**config.mk**
```make
export PLATFORM = ihp-sg13g2
export DESIGN_NAME = bnn_sample_sequencer
export DESIGN_NICKNAME = d
export VERILOG_FILES = /design/src/rtl/bnn_sample_sequencer.sv
export SDC_FILE = /design/constraint.sdc
export NUM_CORES = 1
export LEC_CHECK = 0
export ABC_AREA = 1
export BUFFER_PORTS_ARGS = -buffer_cell sg13g2_buf_4
export CORE_MARGIN = 20
export CORE_UTILIZATION = 49
export DETAILED_ROUTE_END_ITERATION = 8
export GPL_TIMING_DRIVEN = 0
export PLACE_DENSITY = 0.91
export SLEW_MARGIN = 20
export SYNTH_ARGS = -nofsm -noshare
export SYNTH_HDL_FRONTEND = slang
export SYNTH_SLANG_ARGS = --single-unit
```
**constraint.sdc**
```tcl
create_clock -name clk -period 1.8 [get_ports clk]
set_clock_uncertainty 0.1 [all_clocks]
set_input_delay 0.36 -clock clk [delete_from_list [all_inputs] [get_ports clk]]
set_output_delay 0.36 -clock clk [all_outputs]
set_load 0.02 [all_outputs]
```
**src/rtl/bnn_sample_sequencer.sv**
```systemverilog
// -----------------------------------------------------------------------------
// bnn_sample_sequencer
//
// Front-end for a sequential BNN classifier. It accepts one packed feature
// vector per valid/ready transfer and holds it on the classifier's features
// input. It then releases the classifier from reset for a fixed settle window,
// captures the prediction, and returns the class index on a valid/ready
// result port.
//
// Ports
//   clk             single clock, all logic on the rising edge
//   rst_n           asynchronous active-low reset
//   s_valid/s_ready sample handshake (s_ready only in IDLE)
//   s_features      packed sample, FEAT_CNT fields of FEAT_BITS bits
//   bnn_features    registered sample driven to the classifier
//   bnn_rst         registered active-high classifier reset
//   bnn_prediction  classifier prediction input
//   m_valid/m_ready result handshake
//   m_class         captured class, clamped to CLASS_CNT-1
//   m_oor           the captured prediction was out of range
//   err_sticky      an out-of-range capture has happened since reset
//   done_count      number of consumed results, wraps at 16 bits
// -----------------------------------------------------------------------------
module bnn_sample_sequencer #(
  parameter int FEAT_CNT      = 19,
  parameter int FEAT_BITS     = 4,
  parameter int HIDDEN_CNT    = 40,
  parameter int CLASS_CNT     = 3,
  parameter int CW            = $clog2(CLASS_CNT),
  parameter int SETTLE_CYCLES = HIDDEN_CNT + CLASS_CNT + 1
) (
  input  logic                          clk,
  input  logic                          rst_n,
  input  logic                          s_valid,
  output logic                          s_ready,
  input  logic [FEAT_BITS*FEAT_CNT-1:0] s_features,
  output logic [FEAT_BITS*FEAT_CNT-1:0] bnn_features,
  output logic                          bnn_rst,
  input  logic [CW-1:0]                 bnn_prediction,
  output logic                          m_valid,
  input  logic                          m_ready,
  output logic [CW-1:0]                 m_class,
  output logic                          m_oor,
  output logic                          err_sticky,
  output logic [15:0]                   done_count
);

  localparam int FW    = FEAT_BITS * FEAT_CNT;
  localparam int CNT_W = $clog2(SETTLE_CYCLES + 1);

  // Counter value on the capture edge.
  localparam logic [CNT_W-1:0] CNT_CAPTURE  = CNT_W'(SETTLE_CYCLES);
  // Counter value on the edge that re-asserts bnn_rst. The classifier then
  // sees bnn_rst low on exactly SETTLE_CYCLES rising edges, and its
  // prediction is sampled one edge later.
  localparam logic [CNT_W-1:0] CNT_RST_RISE = CNT_W'(SETTLE_CYCLES - 1);
  localparam logic [CW-1:0]    CLASS_MAX    = CW'(CLASS_CNT - 1);

  typedef enum logic [1:0] {
    IDLE = 2'd0,
    LOAD = 2'd1,
    RUN  = 2'd2,
    DONE = 2'd3
  } state_t;

  state_t           state;
  state_t           next_state;
  logic [CNT_W-1:0] count;
  logic             accept;
  logic             capture;
  logic             handshake;
  logic             pred_oor;
  logic [CW-1:0]    pred_class;

  // True when a raw prediction does not name a valid class.
  function automatic logic is_oor(input logic [CW-1:0] p);
    return (p > CLASS_MAX);
  endfunction

  // Saturate a raw prediction to the highest valid class index.
  function automatic logic [CW-1:0] clamp_class(input logic [CW-1:0] p);
    if (p > CLASS_MAX) begin
      return CLASS_MAX;
    end else begin
      return p;
    end
  endfunction

  assign pred_oor   = is_oor(bnn_prediction);
  assign pred_class = clamp_class(bnn_prediction);

  // Next-state logic and the per-cycle transfer/capture strobes.
  always_comb begin
    next_state = state;
    accept     = 1'b0;
    capture    = 1'b0;
    handshake  = 1'b0;
    case (state)
      IDLE: begin
        // s_ready is registered and is still low on the first cycle after
        // reset release, so acceptance must qualify on it explicitly.
        if (s_valid && s_ready) begin
          accept     = 1'b1;
          next_state = LOAD;
        end else begin
          next_state = IDLE;
        end
      end
      LOAD: begin
        next_state = RUN;
      end
      RUN: begin
        if (count == CNT_CAPTURE) begin
          capture    = 1'b1;
          next_state = DONE;
        end else begin
          next_state = RUN;
        end
      end
      DONE: begin
        if (m_valid && m_ready) begin
          handshake  = 1'b1;
          next_state = IDLE;
        end else begin
          next_state = DONE;
        end
      end
      default: begin
        next_state = IDLE;
      end
    endcase
  end

  // State register.
  always_ff @(posedge clk or negedge rst_n) begin
    if (!rst_n) begin
      state <= IDLE;
    end else begin
      state <= next_state;
    end
  end

  // Settle counter: cleared in LOAD, counts every RUN cycle.
  always_ff @(posedge clk or negedge rst_n) begin
    if (!rst_n) begin
      count <= {CNT_W{1'b0}};
    end else begin
      case (state)
        RUN: begin
          if (capture) begin
            count <= {CNT_W{1'b0}};
          end else begin
            count <= count + CNT_W'(1);
          end
        end
        default: begin
          count <= {CNT_W{1'b0}};
        end
      endcase
    end
  end

  // Registered s_ready: high exactly while the FSM sits in IDLE.
  always_ff @(posedge clk or negedge rst_n) begin
    if (!rst_n) begin
      s_ready <= 1'b0;
    end else begin
      s_ready <= (next_state == IDLE);
    end
  end

  // Classifier reset: low from LOAD's edge until the settle window is used up.
  always_ff @(posedge clk or negedge rst_n) begin
    if (!rst_n) begin
      bnn_rst <= 1'b1;
    end else begin
      case (state)
        LOAD: begin
          bnn_rst <= 1'b0;
        end
        RUN: begin
          bnn_rst <= (count >= CNT_RST_RISE);
        end
        default: begin
          bnn_rst <= 1'b1;
        end
      endcase
    end
  end

  // Feature hold register, written only on sample acceptance.
  always_ff @(posedge clk or negedge rst_n) begin
    if (!rst_n) begin
      bnn_features <= {FW{1'b0}};
    end else begin
      if (accept) begin
        bnn_features <= s_features;
      end else begin
        bnn_features <= bnn_features;
      end
    end
  end

  // Result port: class and range flag captured once, held through DONE.
  always_ff @(posedge clk or negedge rst_n) begin
    if (!rst_n) begin
      m_valid <= 1'b0;
      m_class <= {CW{1'b0}};
      m_oor   <= 1'b0;
    end else begin
      if (capture) begin
        m_valid <= 1'b1;
        m_class <= pred_class;
        m_oor   <= pred_oor;
      end else if (handshake) begin
        m_valid <= 1'b0;
      end else begin
        m_valid <= m_valid;
      end
    end
  end

  // Sticky error flag: only rst_n clears it.
  always_ff @(posedge clk or negedge rst_n) begin
    if (!rst_n) begin
      err_sticky <= 1'b0;
    end else begin
      if (capture && pred_oor) begin
        err_sticky <= 1'b1;
      end else begin
        err_sticky <= err_sticky;
      end
    end
  end

  // Consumed-result counter; natural 16-bit wrap.
  always_ff @(posedge clk or negedge rst_n) begin
    if (!rst_n) begin
      done_count <= 16'd0;
    end else begin
      if (handshake) begin
        done_count <= done_count + 16'd1;
      end else begin
        done_count <= done_count;
      end
    end
  end

endmodule

```
==> results of run 1 <==
Yosys cell counts:
cell	number	area share
xnor2_1	7	0.013
nand3_1	5	0.0060
inv_1	23	0.017
nand2_1	8	0.0077
a21oi_1	6	0.0072
nor3_1	5	0.0060
o21ai_1	6	0.0072
buf_1	9	0.0087
dfrbpq_1	107	0.69
and2_1	1	0.0012
nand4_1	2	0.0029
nor2_1	17	0.016
nand2_2	2	0.0029
nand2b_1	2	0.0024
xor2_1	4	0.0077
nor2_2	1	0.0014
a21o_1	1	0.0017
nor2b_1	4	0.0048
mux2_1	77	0.19
and3_1	1	0.0017
nor3_2	2	0.0043
metrics by stage:
stage / instance area [um2] / std cells / power (mW)
after global routing: 10800 / 520 / 5.12
final: 10800 / 520 / 4.99
after CTS: 10800 / 518 / 5.02
after detailed placement: 10300 / 496 / 3.79
after global placement: 10200 / 470 / 3.77
after floorplan: 7550 / 290 / 3.52
worst max-delay path, cell delays in order, from the launching register on:
cell,delay [ps]
dfrbpq_1,200
nand2_2,70
nor2_2,140
nand4_1,140
buf_2,120
nor3_2,150
nand3_1,160
nor3_2,190
nand2_1,120
nor2_1,80
a21oi_1,40
what timing repair did:
| item | CTS | global route |
|---|---|---|
| pin swaps | 0 | 2 |
| setup buffers | 0 | 3 |
| resized for setup | 4 | 0 |
| endpoints found under the setup margin | 24 | 28 |
power groups by stage:
stage,logic (mW),registers [mW],clock network [mW]
final,0.397,3.36,1.23
after global routing,0.425,3.36,1.33
after CTS,0.402,3.36,1.26
after detailed placement,0.399,3.39,0
after global placement,0.377,3.39,0
after floorplan,0.0937,3.43,0
worst max-delay path by stage:
stage,startpoint,endpoint,slack (ps),cells past startpoint
after floorplan,m_ready,done_count[15]$_DFFE_PN0P_,130,8
after global placement,m_ready,done_count[14]$_DFFE_PN0P_,-110,10
after detailed placement,m_ready,done_count[14]$_DFFE_PN0P_,-190,10
after CTS,state[0]$_DFF_PN0_,done_count[14]$_DFFE_PN0P_,20,9
after global routing,state[1]$_DFF_PN0_,done_count[14]$_DFFE_PN0P_,20,10
final,state[0]$_DFF_PN0_,done_count[14]$_DFFE_PN0P_,180,10
metal layers:
layer / vias up / part of all wire / GRT usage
Metal5: - / 0 / 0
Metal4: 0 / 0.0083 / 0
Metal3: 33 / 0.44 / 0.133
Metal2: 1369 / 0.56 / 0.223
Metal1: 1528 / - / -
registers in the layout, indices dropped and copies added (netlist names):
signal        cells
bnn_features     76
bnn_rst           1
count             6
done_count       16
err_sticky        1
m_class           2
m_oor             1
m_valid           1
s_ready           1
state             2
cell families after synthesis:
| group | after synthesis | share of synthesized area |
|---|---|---|
| AND/OR/NAND/NOR | 50 | 0.0577 |
| XOR/XNOR | 11 | 0.0212 |
| buffers and inverters | 32 | 0.0252 |
| multiplexers | 77 | 0.185 |
| AO/OA/AOI/OAI | 13 | 0.0161 |
| flip-flops | 107 | 0.695 |
cell type report:
type                    count  share of cell area
clock buffers              17              0.0363
flip-flops and latches    107               0.486
repair buffers            209               0.262
inverters                  23              0.0116
plain buffers               8             0.00538
multi-input cells         151               0.196
clock inverters             5             0.00252
==> impl_metrics.sql, run 1 <==
INSERT INTO impl_metrics (metric_group, metric, value, unit) VALUES
('status', 'run_status', 'finished, violations left', ''),
('status', 'violations_in_the_final_reports', 'fanout limit', ''),
('yosys', 'synthCells', '290', ''),
('final_layout', 'antenna_diode_count', '0', ''),
('drt', 'metal4_length', '140', 'um'),
('final_layout', 'regArea', '0.00524', 'mm2'),
('power', 'irDropWorstVdd', '5.88', 'mV'),
('floorplan', 'initial_core_util', '0.504', ''),
('sta', 'setup_viol', '0', ''),
('cts', 'ctsLongestPathBuffers', '2', ''),
('sta', 'max-slew-margin-rel', '0.852', ''),
('yosys', 'ys_types', '21', ''),
('drt', 'routed_wire_length_per_instance', '32.5', 'um'),
('sta', 'final_report_hold_violation_count', '0', ''),
('drt', 'firstDrtPassIters', '4', ''),
('drt', 'drt-metal2-wl', '9410', 'um'),
('sta', 'drv_fanout', '1', ''),
('worst_setup_path', 'rr_worst_depth', '10', ''),
('drt', 'via_count', '2930', ''),
('sta', 'fin_crit', '1620', 'ps'),
('power', 'power.static_leakage', '368', 'nW'),
('cts', 'numCtsBuffers', '17', ''),
('yosys', 'synth_nets', '372', ''),
('hold_path', 'hold_ep', 'm_class[0]$_DFFE_PN0P_', ''),
('yosys', 'postSynthAreaPerCell', '26.0', 'um2'),
('place', 'place.gp.congestion', '0.552', ''),
('grt', 'antenna_found_initial', '0', ''),
('sta', 'whs', '102', 'ps'),
('final_layout', 'layout_common_cells', 'buf_4, dfrbpq_1, mux2_1', ''),
('yosys', 'synthesis.yosys.warnings', '1', ''),
('cts', 'cts_root_buf', 'buf_4', ''),
('final_layout', 'final_core_utilization', '0.720', ''),
('power', 'proportion_of_power_drawn_by_combinational_gates', '0.079', ''),
('power', 'power.share.clock', '0.247', ''),
('final_layout', 'areaGrowthSynthToFinish', '43.0', '%'),
('drt', 'drt_first_iter_violations', '129', ''),
('cts', 'clock_sink_count', '107', ''),
('power', 'net-switching-power', '0.756', 'mW'),
('sta', 'fin_tns_setup', '0', 'ps'),
('worst_setup_path', 'timing.critical_path.from_type', 'register', ''),
('cts', 'htree_levels', '4', ''),
('drt', 'metal3WireLength', '7360', 'um'),
('worst_setup_path', 'worst_ep_arrival_time', '1750', 'ps'),
('final_layout', 'multi_input_comb_area', '0.00211', 'mm2'),
('place', 'dp_hpwl', '14100', 'um'),
('floorplan', 'rows', '32', ''),
('drt', 'detail_route.wirelength', '16900', 'um'),
('run', 'max_cap_viol_count', '0', ''),
('drt', 'number_of_nets_with_antenna_violations_after_detailed_routing', '0', ''),
('yosys', 'synthesis.area', '0.00755', 'mm2'),
('grt', 'largest_net_degree_at_the_start_of_global_routing', '17', ''),
('final_layout', 'final.fill_count', '583', ''),
('hold_path', 'min_path_cells', '3', ''),
('place', 'buffer_ports.inserted', '180', ''),
('sta', 'post-route-period-util', '0.902', ''),
('hold_path', 'hold_start', 'bnn_prediction[0]', ''),
('floorplan', 'num_io_pins', '181', ''),
('power', 'p_seq_frac', '0.673', ''),
('power', 'pwr_density_cell', '462', 'mW/mm2'),
('worst_setup_path', 'capturing_point_of_the_worst_reg2reg_path', 'done_count[14]$_DFFE_PN0P_', ''),
('final_layout', 'fraction_of_layout_instances_using_a_drive_strength_above_1', '0.398', ''),
('worst_setup_path', 'worst_path_max_fanout', '7', ''),
('worst_setup_path', 'crit-reg2reg-launch', 'state[0]$_DFF_PN0_', ''),
('worst_setup_path', 'reg_to_reg_setup_timing_slack', '180', 'ps'),
('worst_setup_path', 'critPathCaptureType', 'register', ''),
('sta', 'postLayoutSetupSlackWorst', '176', 'ps'),
('yosys', 'yosysSeqAreaShare', '0.695', ''),
('place', 'place_worst_setup_slack', '-194', 'ps'),
('drt', 'avgViaCountPerCell', '5.63', ''),
('floorplan', 'die_area', '0.0269', 'mm2'),
('sta', 'clock.fmax', '0.616', 'GHz');
Note: power is estimated with default switching activity, not from simulation.
==> inputs of run 2 (changes only) <==
--- a/config.mk
+++ b/config.mk
@@ -11,7 +11,8 @@
 export CORE_UTILIZATION = 49
 export DETAILED_ROUTE_END_ITERATION = 8
 export GPL_TIMING_DRIVEN = 0
-export PLACE_DENSITY = 0.91
+export MAX_ROUTING_LAYER = Metal4
+export PLACE_DENSITY_LB_ADDON = 0.3
 export SLEW_MARGIN = 20
 export SYNTH_ARGS = -nofsm -noshare
 export SYNTH_HDL_FRONTEND = slang
==> run 2 against run 1 <==
The flow still finishes with violations (fanout limit). Via count is 3.9% lower. Sequential share of layout area is 0.098 points lower. Count of clock-buffer cells in the layout did not move. Worst hold slack improved by 2.2 ps. Critical path depth decreased by 2. Non-clock buffer count rose by 3. Global-route usage grew 2.6 points. Design area grew 0.20%. Utilization grew 0.15 points. Combinational power barely moved. Critical path type unchanged. Critical endpoint is now bnn_features[8]$_DFFE_PN0P_.
==> impl_metrics.sql, run 2 (synthesis gave the netlist of run 1 again) <==
INSERT INTO impl_metrics (metric_group, metric, value, unit) VALUES
('status', 'run_status', 'finished, violations left', ''),
('status', 'violations_in_the_final_reports', 'fanout limit', ''),
('floorplan', 'core_region_area', '0.0150', 'mm2'),
('sta', 'whs', '104', 'ps'),
('sta', 'clock.fmax', '0.608', 'GHz'),
('floorplan', 'rows', '32', ''),
('cts', 'htree_levels', '4', ''),
('cts', 'cts_root_buf', 'buf_4', ''),
('grt', 'gr-max-usage-layer', 'Metal2', ''),
('floorplan', 'num_io_pins', '181', ''),
('worst_setup_path', 'required', '1920', 'ps'),
('cts', 'numCtsBuffers', '17', ''),
('sta', 'final_report_hold_violation_count', '0', ''),
('grt', 'metal4_usage', '0', ''),
('grt', 'global_route.usage.metal2', '0.187', ''),
('place', 'place.gp.congestion', '0.692', ''),
('cts', 'clock_sink_count', '107', ''),
('floorplan', 'tapcells_inserted', '0', ''),
('final_layout', 'final.fill_count', '595', ''),
('sta', 'drv_fanout', '1', ''),
('worst_setup_path', 'worst_path_largest_cell_delay', '190', 'ps'),
('final_layout', 'layout_commonest_cell', 'buf_4', ''),
('final_layout', 'registers.top_by_ff_count', 'bnn_features', ''),
('worst_setup_path', 'capturing_point_of_the_worst_reg2reg_path', 'bnn_features[8]$_DFFE_PN0P_', ''),
('sta', 'setup_viol', '0', ''),
('worst_setup_path', 'critPathCaptureType', 'register', ''),
('final_layout', 'final_nets', '602', ''),
('sta', 'post-route-period-util', '0.914', ''),
('grt', 'grt-ovfl-total', '0', ''),
('final_layout', 'layout_common_cells', 'buf_4, dfrbpq_1, mux2_1', ''),
('final_layout', 'antenna_diode_count', '0', ''),
('power', 'report.power.total', '4.97', 'mW'),
('cts', 'clock_pin_slew_on_the_worst_setup_and_hold_paths', '40', 'ps'),
('final_layout', 'areaGrowthSynthToFinish', '43.3', '%'),
('sta', 'fin_tns_setup', '0', 'ps'),
('floorplan', 'initial_core_util', '0.504', ''),
('drt', 'post-route-drc-count', '0', ''),
('final_layout', 'largest_reg_flops', '76', ''),
('final_layout', 'final_core_utilization', '0.722', ''),
('hold_path', 'hold_ep', 'm_class[0]$_DFFE_PN0P_', ''),
('worst_setup_path', 'worst_ep_arrival_time', '1760', 'ps'),
('drt', 'number_of_nets_with_antenna_violations_after_detailed_routing', '0', ''),
('power', 'power.static_leakage', '364', 'nW'),
('drt', 'detail_route.wirelength', '16100', 'um'),
('sta', 'max-slew-margin-rel', '0.861', ''),
('grt', 'largest_net_degree_at_the_start_of_global_routing', '17', ''),
('hold_path', 'holdCritPathClass', 'in -> reg', ''),
('grt', 'grt_pass1_wl', '23700', 'um'),
('drt', 'firstDrtPassIters', '4', ''),
('floorplan', 'die_width', '164', 'um'),
('grt', 'grt.total_usage', '0.112', ''),
('sta', 'worst_pin_slew', '349', 'ps'),
('power', 'irDropWorstVdd', '6.01', 'mV'),
('grt', 'antenna_found_initial', '0', ''),
('final_layout', 'reg_top3', 'bnn_features: 76 flops, done_count: 16 flops, count: 6 flops', ''),
('place', 'dp_hpwl', '13500', 'um'),
('worst_setup_path', 'worst_path_max_fanout', '8', ''),
('grt', 'metal3_track_demand_over_resource', '0.141', ''),
('worst_setup_path', 'critical_path.most_common_cell', 'buf_1', ''),
('hold_path', 'hold_start', 'bnn_prediction[0]', ''),
('drt', 'drt_first_iter_violations', '134', ''),
('sta', 'postLayoutSetupSlackWorst', '154', 'ps'),
('worst_setup_path', 'reg_to_reg_setup_timing_slack', '150', 'ps'),
('worst_setup_path', 'timing.critical_path.from_type', 'register', ''),
('floorplan', 'die_height', '164', 'um'),
('worst_setup_path', 'rr_worst_depth', '8', ''),
('final_layout', 'multi_input_comb_area', '0.00211', 'mm2'),
('cts', 'ctsLongestPathBuffers', '2', ''),
('drt', 'avgViaCountPerCell', '5.38', ''),
('cts', 'clkLatencyLatePin', '330', 'ps'),
('worst_setup_path', 'crit-reg2reg-launch', 'state[1]$_DFF_PN0_', ''),
('final_layout', 'regArea', '0.00524', 'mm2'),
('sta', 'final_max_slew_viol_count', '0', ''),
('floorplan', 'die_area', '0.0269', 'mm2'),
('drt', 'via_count', '2815', ''),
('hold_path', 'min_path_cells', '3', ''),
('place', 'buffer_ports.inserted', '180', ''),
('cts', 'cts_tree', 'done', ''),
('worst_setup_path', 'timing.critical_path.cells', 'nor2_1 -> and3_1 -> buf_1 -> buf_1 -> buf_2 -> buf_1 -> buf_2 -> mux2_1', ''),
('drt', 'routed_wire_length_per_instance', '30.8', 'um'),
('power', 'pwr_density_cell', '460', 'mW/mm2'),
('run', 'max_cap_viol_count', '0', ''),
('worst_setup_path', 'timing.setup.critical_path_class', 'reg -> reg', ''),
('grt', 'first_global_vias', '3225', ''),
('worst_setup_path', 'worst_path_max_delay_cell', 'dfrbpq_1', ''),
('sta', 'fin_crit', '1650', 'ps'),
('place', 'place_worst_setup_slack', '-221', 'ps'),
('final_layout', 'fraction_of_layout_instances_using_a_drive_strength_above_1', '0.396', '');
## run 2: cell types whose count changed in the layout (fill, tap and decap cells not counted)
| cell | before | now |
|---|---|---|
| buf_1 | 32 | 35 |
## run 2: worst max path at each step
stage	slack [ps]	depth (start not counted)	endpoint	startpoint
6_report	150	8	bnn_features[8]$_DFFE_PN0P_	state[1]$_DFF_PN0_
4_1_cts	30	8	bnn_features[8]$_DFFE_PN0P_	state[1]$_DFF_PN0_
3_3_place_gp	-140	10	done_count[14]$_DFFE_PN0P_	m_ready
5_1_grt	-8	10	done_count[14]$_DFFE_PN0P_	done_count[0]$_DFFE_PN0P_
2_1_floorplan	130	8	done_count[15]$_DFFE_PN0P_	m_ready
3_5_place_dp	-220	9	done_count[15]$_DFFE_PN0P_	m_ready
## run 2: power breakdown
group | total, mW | switching, mW | internal (mW)
Combinational | 0.394 | 0.163 | 0.231
Clock | 1.22 | 0.542 | 0.679
Sequential | 3.36 | 0.0356 | 3.32
## run 2: routing by layer
layer,wire [um],vias up,share of wire
Metal1,-,1535,-
Metal2,8150,1256,0.51
Metal3,7860,24,0.49
Metal4,89,0,0.0055
Metal5,0,-,0
## run 2: repair_timing
item,in CTS,in global routing
pin swaps,1,2
hold buffers,0,0
setup buffers,1,4
resized for setup,1,3
setup endpoints to repair,26,27
cloned,0,0
## run 2: stage by stage
step,cells,area [um2]
after floorplan,290,7550
after global placement,470,10200
after detailed placement,496,10300
after CTS,519,10800
after global routing,523,10800
final,523,10800
## run 2: cell type report
class                           instances  share of cell area
Buffer                                  9             0.00604
Clock buffer                           17              0.0362
Clock inverter                          5             0.00252
Inverter                               23              0.0116
Multi-Input combinational cell        151               0.196
Sequential cell                       107               0.485
Timing Repair Buffer                  211               0.263
## run 2: worst max-delay path: cells and delay by family (launching register included)
family,cells,cell delay (ps)
buf+inv,5,770
flops,1,190
mux,1,190
simple gates,2,270
==> inputs of run 3 (changes only) <==
--- a/config.mk
+++ b/config.mk
@@ -13,6 +13,7 @@
 export GPL_TIMING_DRIVEN = 0
 export MAX_ROUTING_LAYER = Metal4
 export PLACE_DENSITY_LB_ADDON = 0.3
+export REMOVE_ABC_BUFFERS = 1
 export SLEW_MARGIN = 20
 export SYNTH_ARGS = -nofsm -noshare
 export SYNTH_HDL_FRONTEND = slang
==> run 3 against run 2 <==
The flow still finishes with violations (fanout limit). Cell count increased by 0.38%. Sequential power about the same. Global-route usage increased by 0.25 points. Count of clock-buffer cells in the layout unchanged. Worst setup slack got worse by 47 ps. Maximum frequency decreased by 2.8%. Die area unchanged. Total power about the same. Design area increased by 0.20%. Sequential share of layout area decreased by 0.081 points. First-iteration DRC count decreased by 4.5%. Critical endpoint is now done_count[15]$_DFFE_PN0P_. Largest cell class unchanged.
==> impl_metrics.sql, run 3 (synthesis gave the netlist of run 1 again) <==
INSERT INTO impl_metrics (metric_group, metric, value, unit) VALUES
('grt', 'antenna_found_initial', '0', ''),
('power', 'irDropWorstVdd', '5.14', 'mV'),
('sta', 'worst_pin_slew', '330', 'ps'),
('cts', 'clock_pin_slew_on_the_worst_setup_and_hold_paths', '40', 'ps'),
('worst_setup_path', 'timing.critical_path.cells', 'nand2_2 -> nor2_2 -> nand4_1 -> buf_2 -> nor3_2 -> nand3_1 -> nor3_2 -> nand3_1 -> xnor2_1', ''),
('power', 'pwr_density_cell', '459', 'mW/mm2'),
('floorplan', 'num_io_pins', '181', ''),
('hold_path', 'hold_start', 'bnn_prediction[0]', ''),
('status', 'violations_in_the_final_reports', 'fanout limit', ''),
('worst_setup_path', 'required', '1920', 'ps'),
('final_layout', 'antenna_diode_count', '0', ''),
('worst_setup_path', 'crit_family', 'simple AND/OR/NAND/NOR gates', ''),
('final_layout', 'registers.top_by_ff_count', 'bnn_features', ''),
('sta', 'drv_fanout', '1', ''),
('drt', 'detail_route.wirelength', '16500', 'um'),
('sta', 'final_report_hold_violation_count', '0', ''),
('status', 'run_status', 'finished, violations left', ''),
('worst_setup_path', 'worst_ep_arrival_time', '1810', 'ps'),
('grt', 'grt-ovfl-total', '0', ''),
('drt', 'avgViaCountPerCell', '5.56', ''),
('final_layout', 'layout_common_cells', 'buf_4, dfrbpq_1, mux2_1', ''),
('grt', 'metal4_usage', '0', ''),
('place', 'placed_cells', '492', ''),
('final_layout', 'postLayoutCellArea', '0.0108', 'mm2'),
('sta', 'final_max_slew_viol_count', '0', ''),
('final_layout', 'fraction_of_layout_instances_using_a_drive_strength_above_1', '0.394', ''),
('floorplan', 'rows', '32', ''),
('place', 'buffer_ports.inserted', '180', ''),
('worst_setup_path', 'worst_path_max_delay_cell', 'nor3_2', ''),
('drt', 'number_of_nets_with_antenna_violations_after_detailed_routing', '0', ''),
('power', 'power.static_leakage', '359', 'nW'),
('worst_setup_path', 'worst_path_max_fanout', '7', ''),
('final_layout', 'final_nets', '604', ''),
('worst_setup_path', 'critPathCaptureType', 'register', ''),
('grt', 'gr-max-usage-layer', 'Metal2', ''),
('cts', 'clkLatencyLatePin', '330', 'ps'),
('cts', 'numCtsBuffers', '17', ''),
('worst_setup_path', 'worst_path_largest_cell_delay', '220', 'ps'),
('final_layout', 'final.fill_count', '624', ''),
('drt', 'post-route-drc-count', '0', ''),
('grt', 'grt_pass1_wl', '24000', 'um'),
('cts', 'ctsLongestPathBuffers', '2', ''),
('final_layout', 'areaGrowthSynthToFinish', '43.6', '%'),
('hold_path', 'holdCritPathClass', 'in -> reg', ''),
('final_layout', 'largest_reg_flops', '76', ''),
('place', 'dpl_cell_area', '0.0103', 'mm2'),
('worst_setup_path', 'critical_path.n_buffers_inverters', '1', ''),
('grt', 'grt.total_usage', '0.115', ''),
('hold_path', 'min_path_cells', '3', ''),
('floorplan', 'core_region_area', '0.0150', 'mm2'),
('worst_setup_path', 'crit-reg2reg-launch', 'm_valid$_DFFE_PN0P_', ''),
('place', 'place.gp.congestion', '0.711', ''),
('cts', 'cts_tree', 'done', ''),
('sta', 'max-slew-margin-rel', '0.868', ''),
('final_layout', 'reg_top3', 'bnn_features: 76 flops, done_count: 16 flops, count: 6 flops', ''),
('drt', 'via_count', '2917', ''),
('final_layout', 'layout_commonest_cell', 'buf_4', ''),
('cts', 'clock_sink_count', '107', ''),
('worst_setup_path', 'reg_to_reg_setup_timing_slack', '110', 'ps'),
('hold_path', 'hold_ep', 'm_class[0]$_DFFE_PN0P_', ''),
('sta', 'setup_viol', '0', ''),
('sta', 'fin_crit', '1690', 'ps'),
('worst_setup_path', 'rr_worst_depth', '9', ''),
('grt', 'largest_net_degree_at_the_start_of_global_routing', '17', ''),
('worst_setup_path', 'timing.setup.critical_path_class', 'reg -> reg', ''),
('floorplan', 'initial_core_util', '0.504', ''),
('worst_setup_path', 'capturing_point_of_the_worst_reg2reg_path', 'done_count[15]$_DFFE_PN0P_', ''),
('grt', 'metal3_track_demand_over_resource', '0.118', ''),
('floorplan', 'die_height', '164', 'um'),
('drt', 'drt_first_iter_violations', '128', ''),
('place', 'dp_hpwl', '13600', 'um'),
('sta', 'fin_tns_setup', '0', 'ps'),
('floorplan', 'die_area', '0.0269', 'mm2'),
('grt', 'first_global_vias', '3128', ''),
('cts', 'cts_root_buf', 'buf_4', ''),
('sta', 'whs', '101', 'ps'),
('sta', 'post-route-period-util', '0.941', ''),
('final_layout', 'final_core_utilization', '0.723', ''),
('grt', 'global_route.usage.metal2', '0.226', ''),
('floorplan', 'tapcells_inserted', '0', ''),
('drt', 'routed_wire_length_per_instance', '31.4', 'um'),
('worst_setup_path', 'timing.critical_path.from_type', 'register', ''),
('drt', 'firstDrtPassIters', '4', ''),
('cts', 'htree_levels', '4', ''),
('run', 'max_cap_viol_count', '0', ''),
('sta', 'clock.fmax', '0.591', 'GHz'),
('final_layout', 'final-instance-count-excl-fill', '525', ''),
('floorplan', 'die_width', '164', 'um');
==> run 3: cell types whose count changed in the layout (fill, tap and decap cells not counted) <==
| cell | before | now |
|---|---|---|
| nand2_1 | 8 | 7 |
| buf_1 | 35 | 40 |
| nand2_2 | 2 | 3 |
| nor3_1 | 5 | 4 |
| nor3_2 | 2 | 3 |
| buf_2 | 5 | 2 |
| dfrbpq_2 | 0 | 1 |
| dfrbpq_1 | 107 | 106 |
==> run 3: worst max-delay path by stage <==
stage	cells after the start	slack, ps	endpoint	start
2_1_floorplan	2	-320	bnn_features[0]$_DFFE_PN0P_	s_valid
3_3_place_gp	3	-880	bnn_features[46]$_DFFE_PN0P_	s_valid
3_5_place_dp	9	-180	done_count[13]$_DFFE_PN0P_	m_ready
4_1_cts	8	30	done_count[13]$_DFFE_PN0P_	m_valid$_DFFE_PN0P_
5_1_grt	9	-50	done_count[15]$_DFFE_PN0P_	m_valid$_DFFE_PN0P_
6_report	9	110	done_count[15]$_DFFE_PN0P_	m_valid$_DFFE_PN0P_
==> run 3: layout make-up <==
class	instances	area [um2]	area share
Clock buffer	17	392	0.0362
Inverter	23	125	0.0116
Sequential cell	107	5240	0.484
Clock inverter	5	27.2	0.00251
Multi-Input combinational cell	151	2120	0.196
Timing Repair Buffer	222	2920	0.270
==> run 3: metrics by stage <==
step	power (mW)	setup slack, ps
after global placement	3.78	-885
final	4.98	107
after CTS	5.01	31.6
after floorplan	3.53	-325
after detailed placement	3.79	-178
after global routing	5.11	-54.2
==> run 3: worst min-delay path, delay by kind of cell <==
| kind | cells | cell delay [ps] |
|---|---|---|
| AND/OR/NAND/NOR | 1 | 40 |
| AO/OA/AOI/OAI | 1 | 50 |
| buffers and inverters | 1 | 60 |
==> run 3: repair_timing <==
item	in CTS	in global routing
hold buffers	0	0
setup buffers	0	11
setup endpoints to repair	0	7
resized for setup	0	4
==> run 3: power breakdown <==
part	internal, mW	switching, mW	total (mW)
clock	0.679	0.545	1.22
sequential	3.32	0.0355	3.36
combinational	0.231	0.163	0.394
==> run 3: layer usage <==
| metal | part of all wire | wire, um |
|---|---|---|
| Metal2 | 0.59 | 9660 |
| Metal3 | 0.40 | 6600 |
| Metal4 | 0.014 | 238 |
| Metal5 | 0 | 0 |
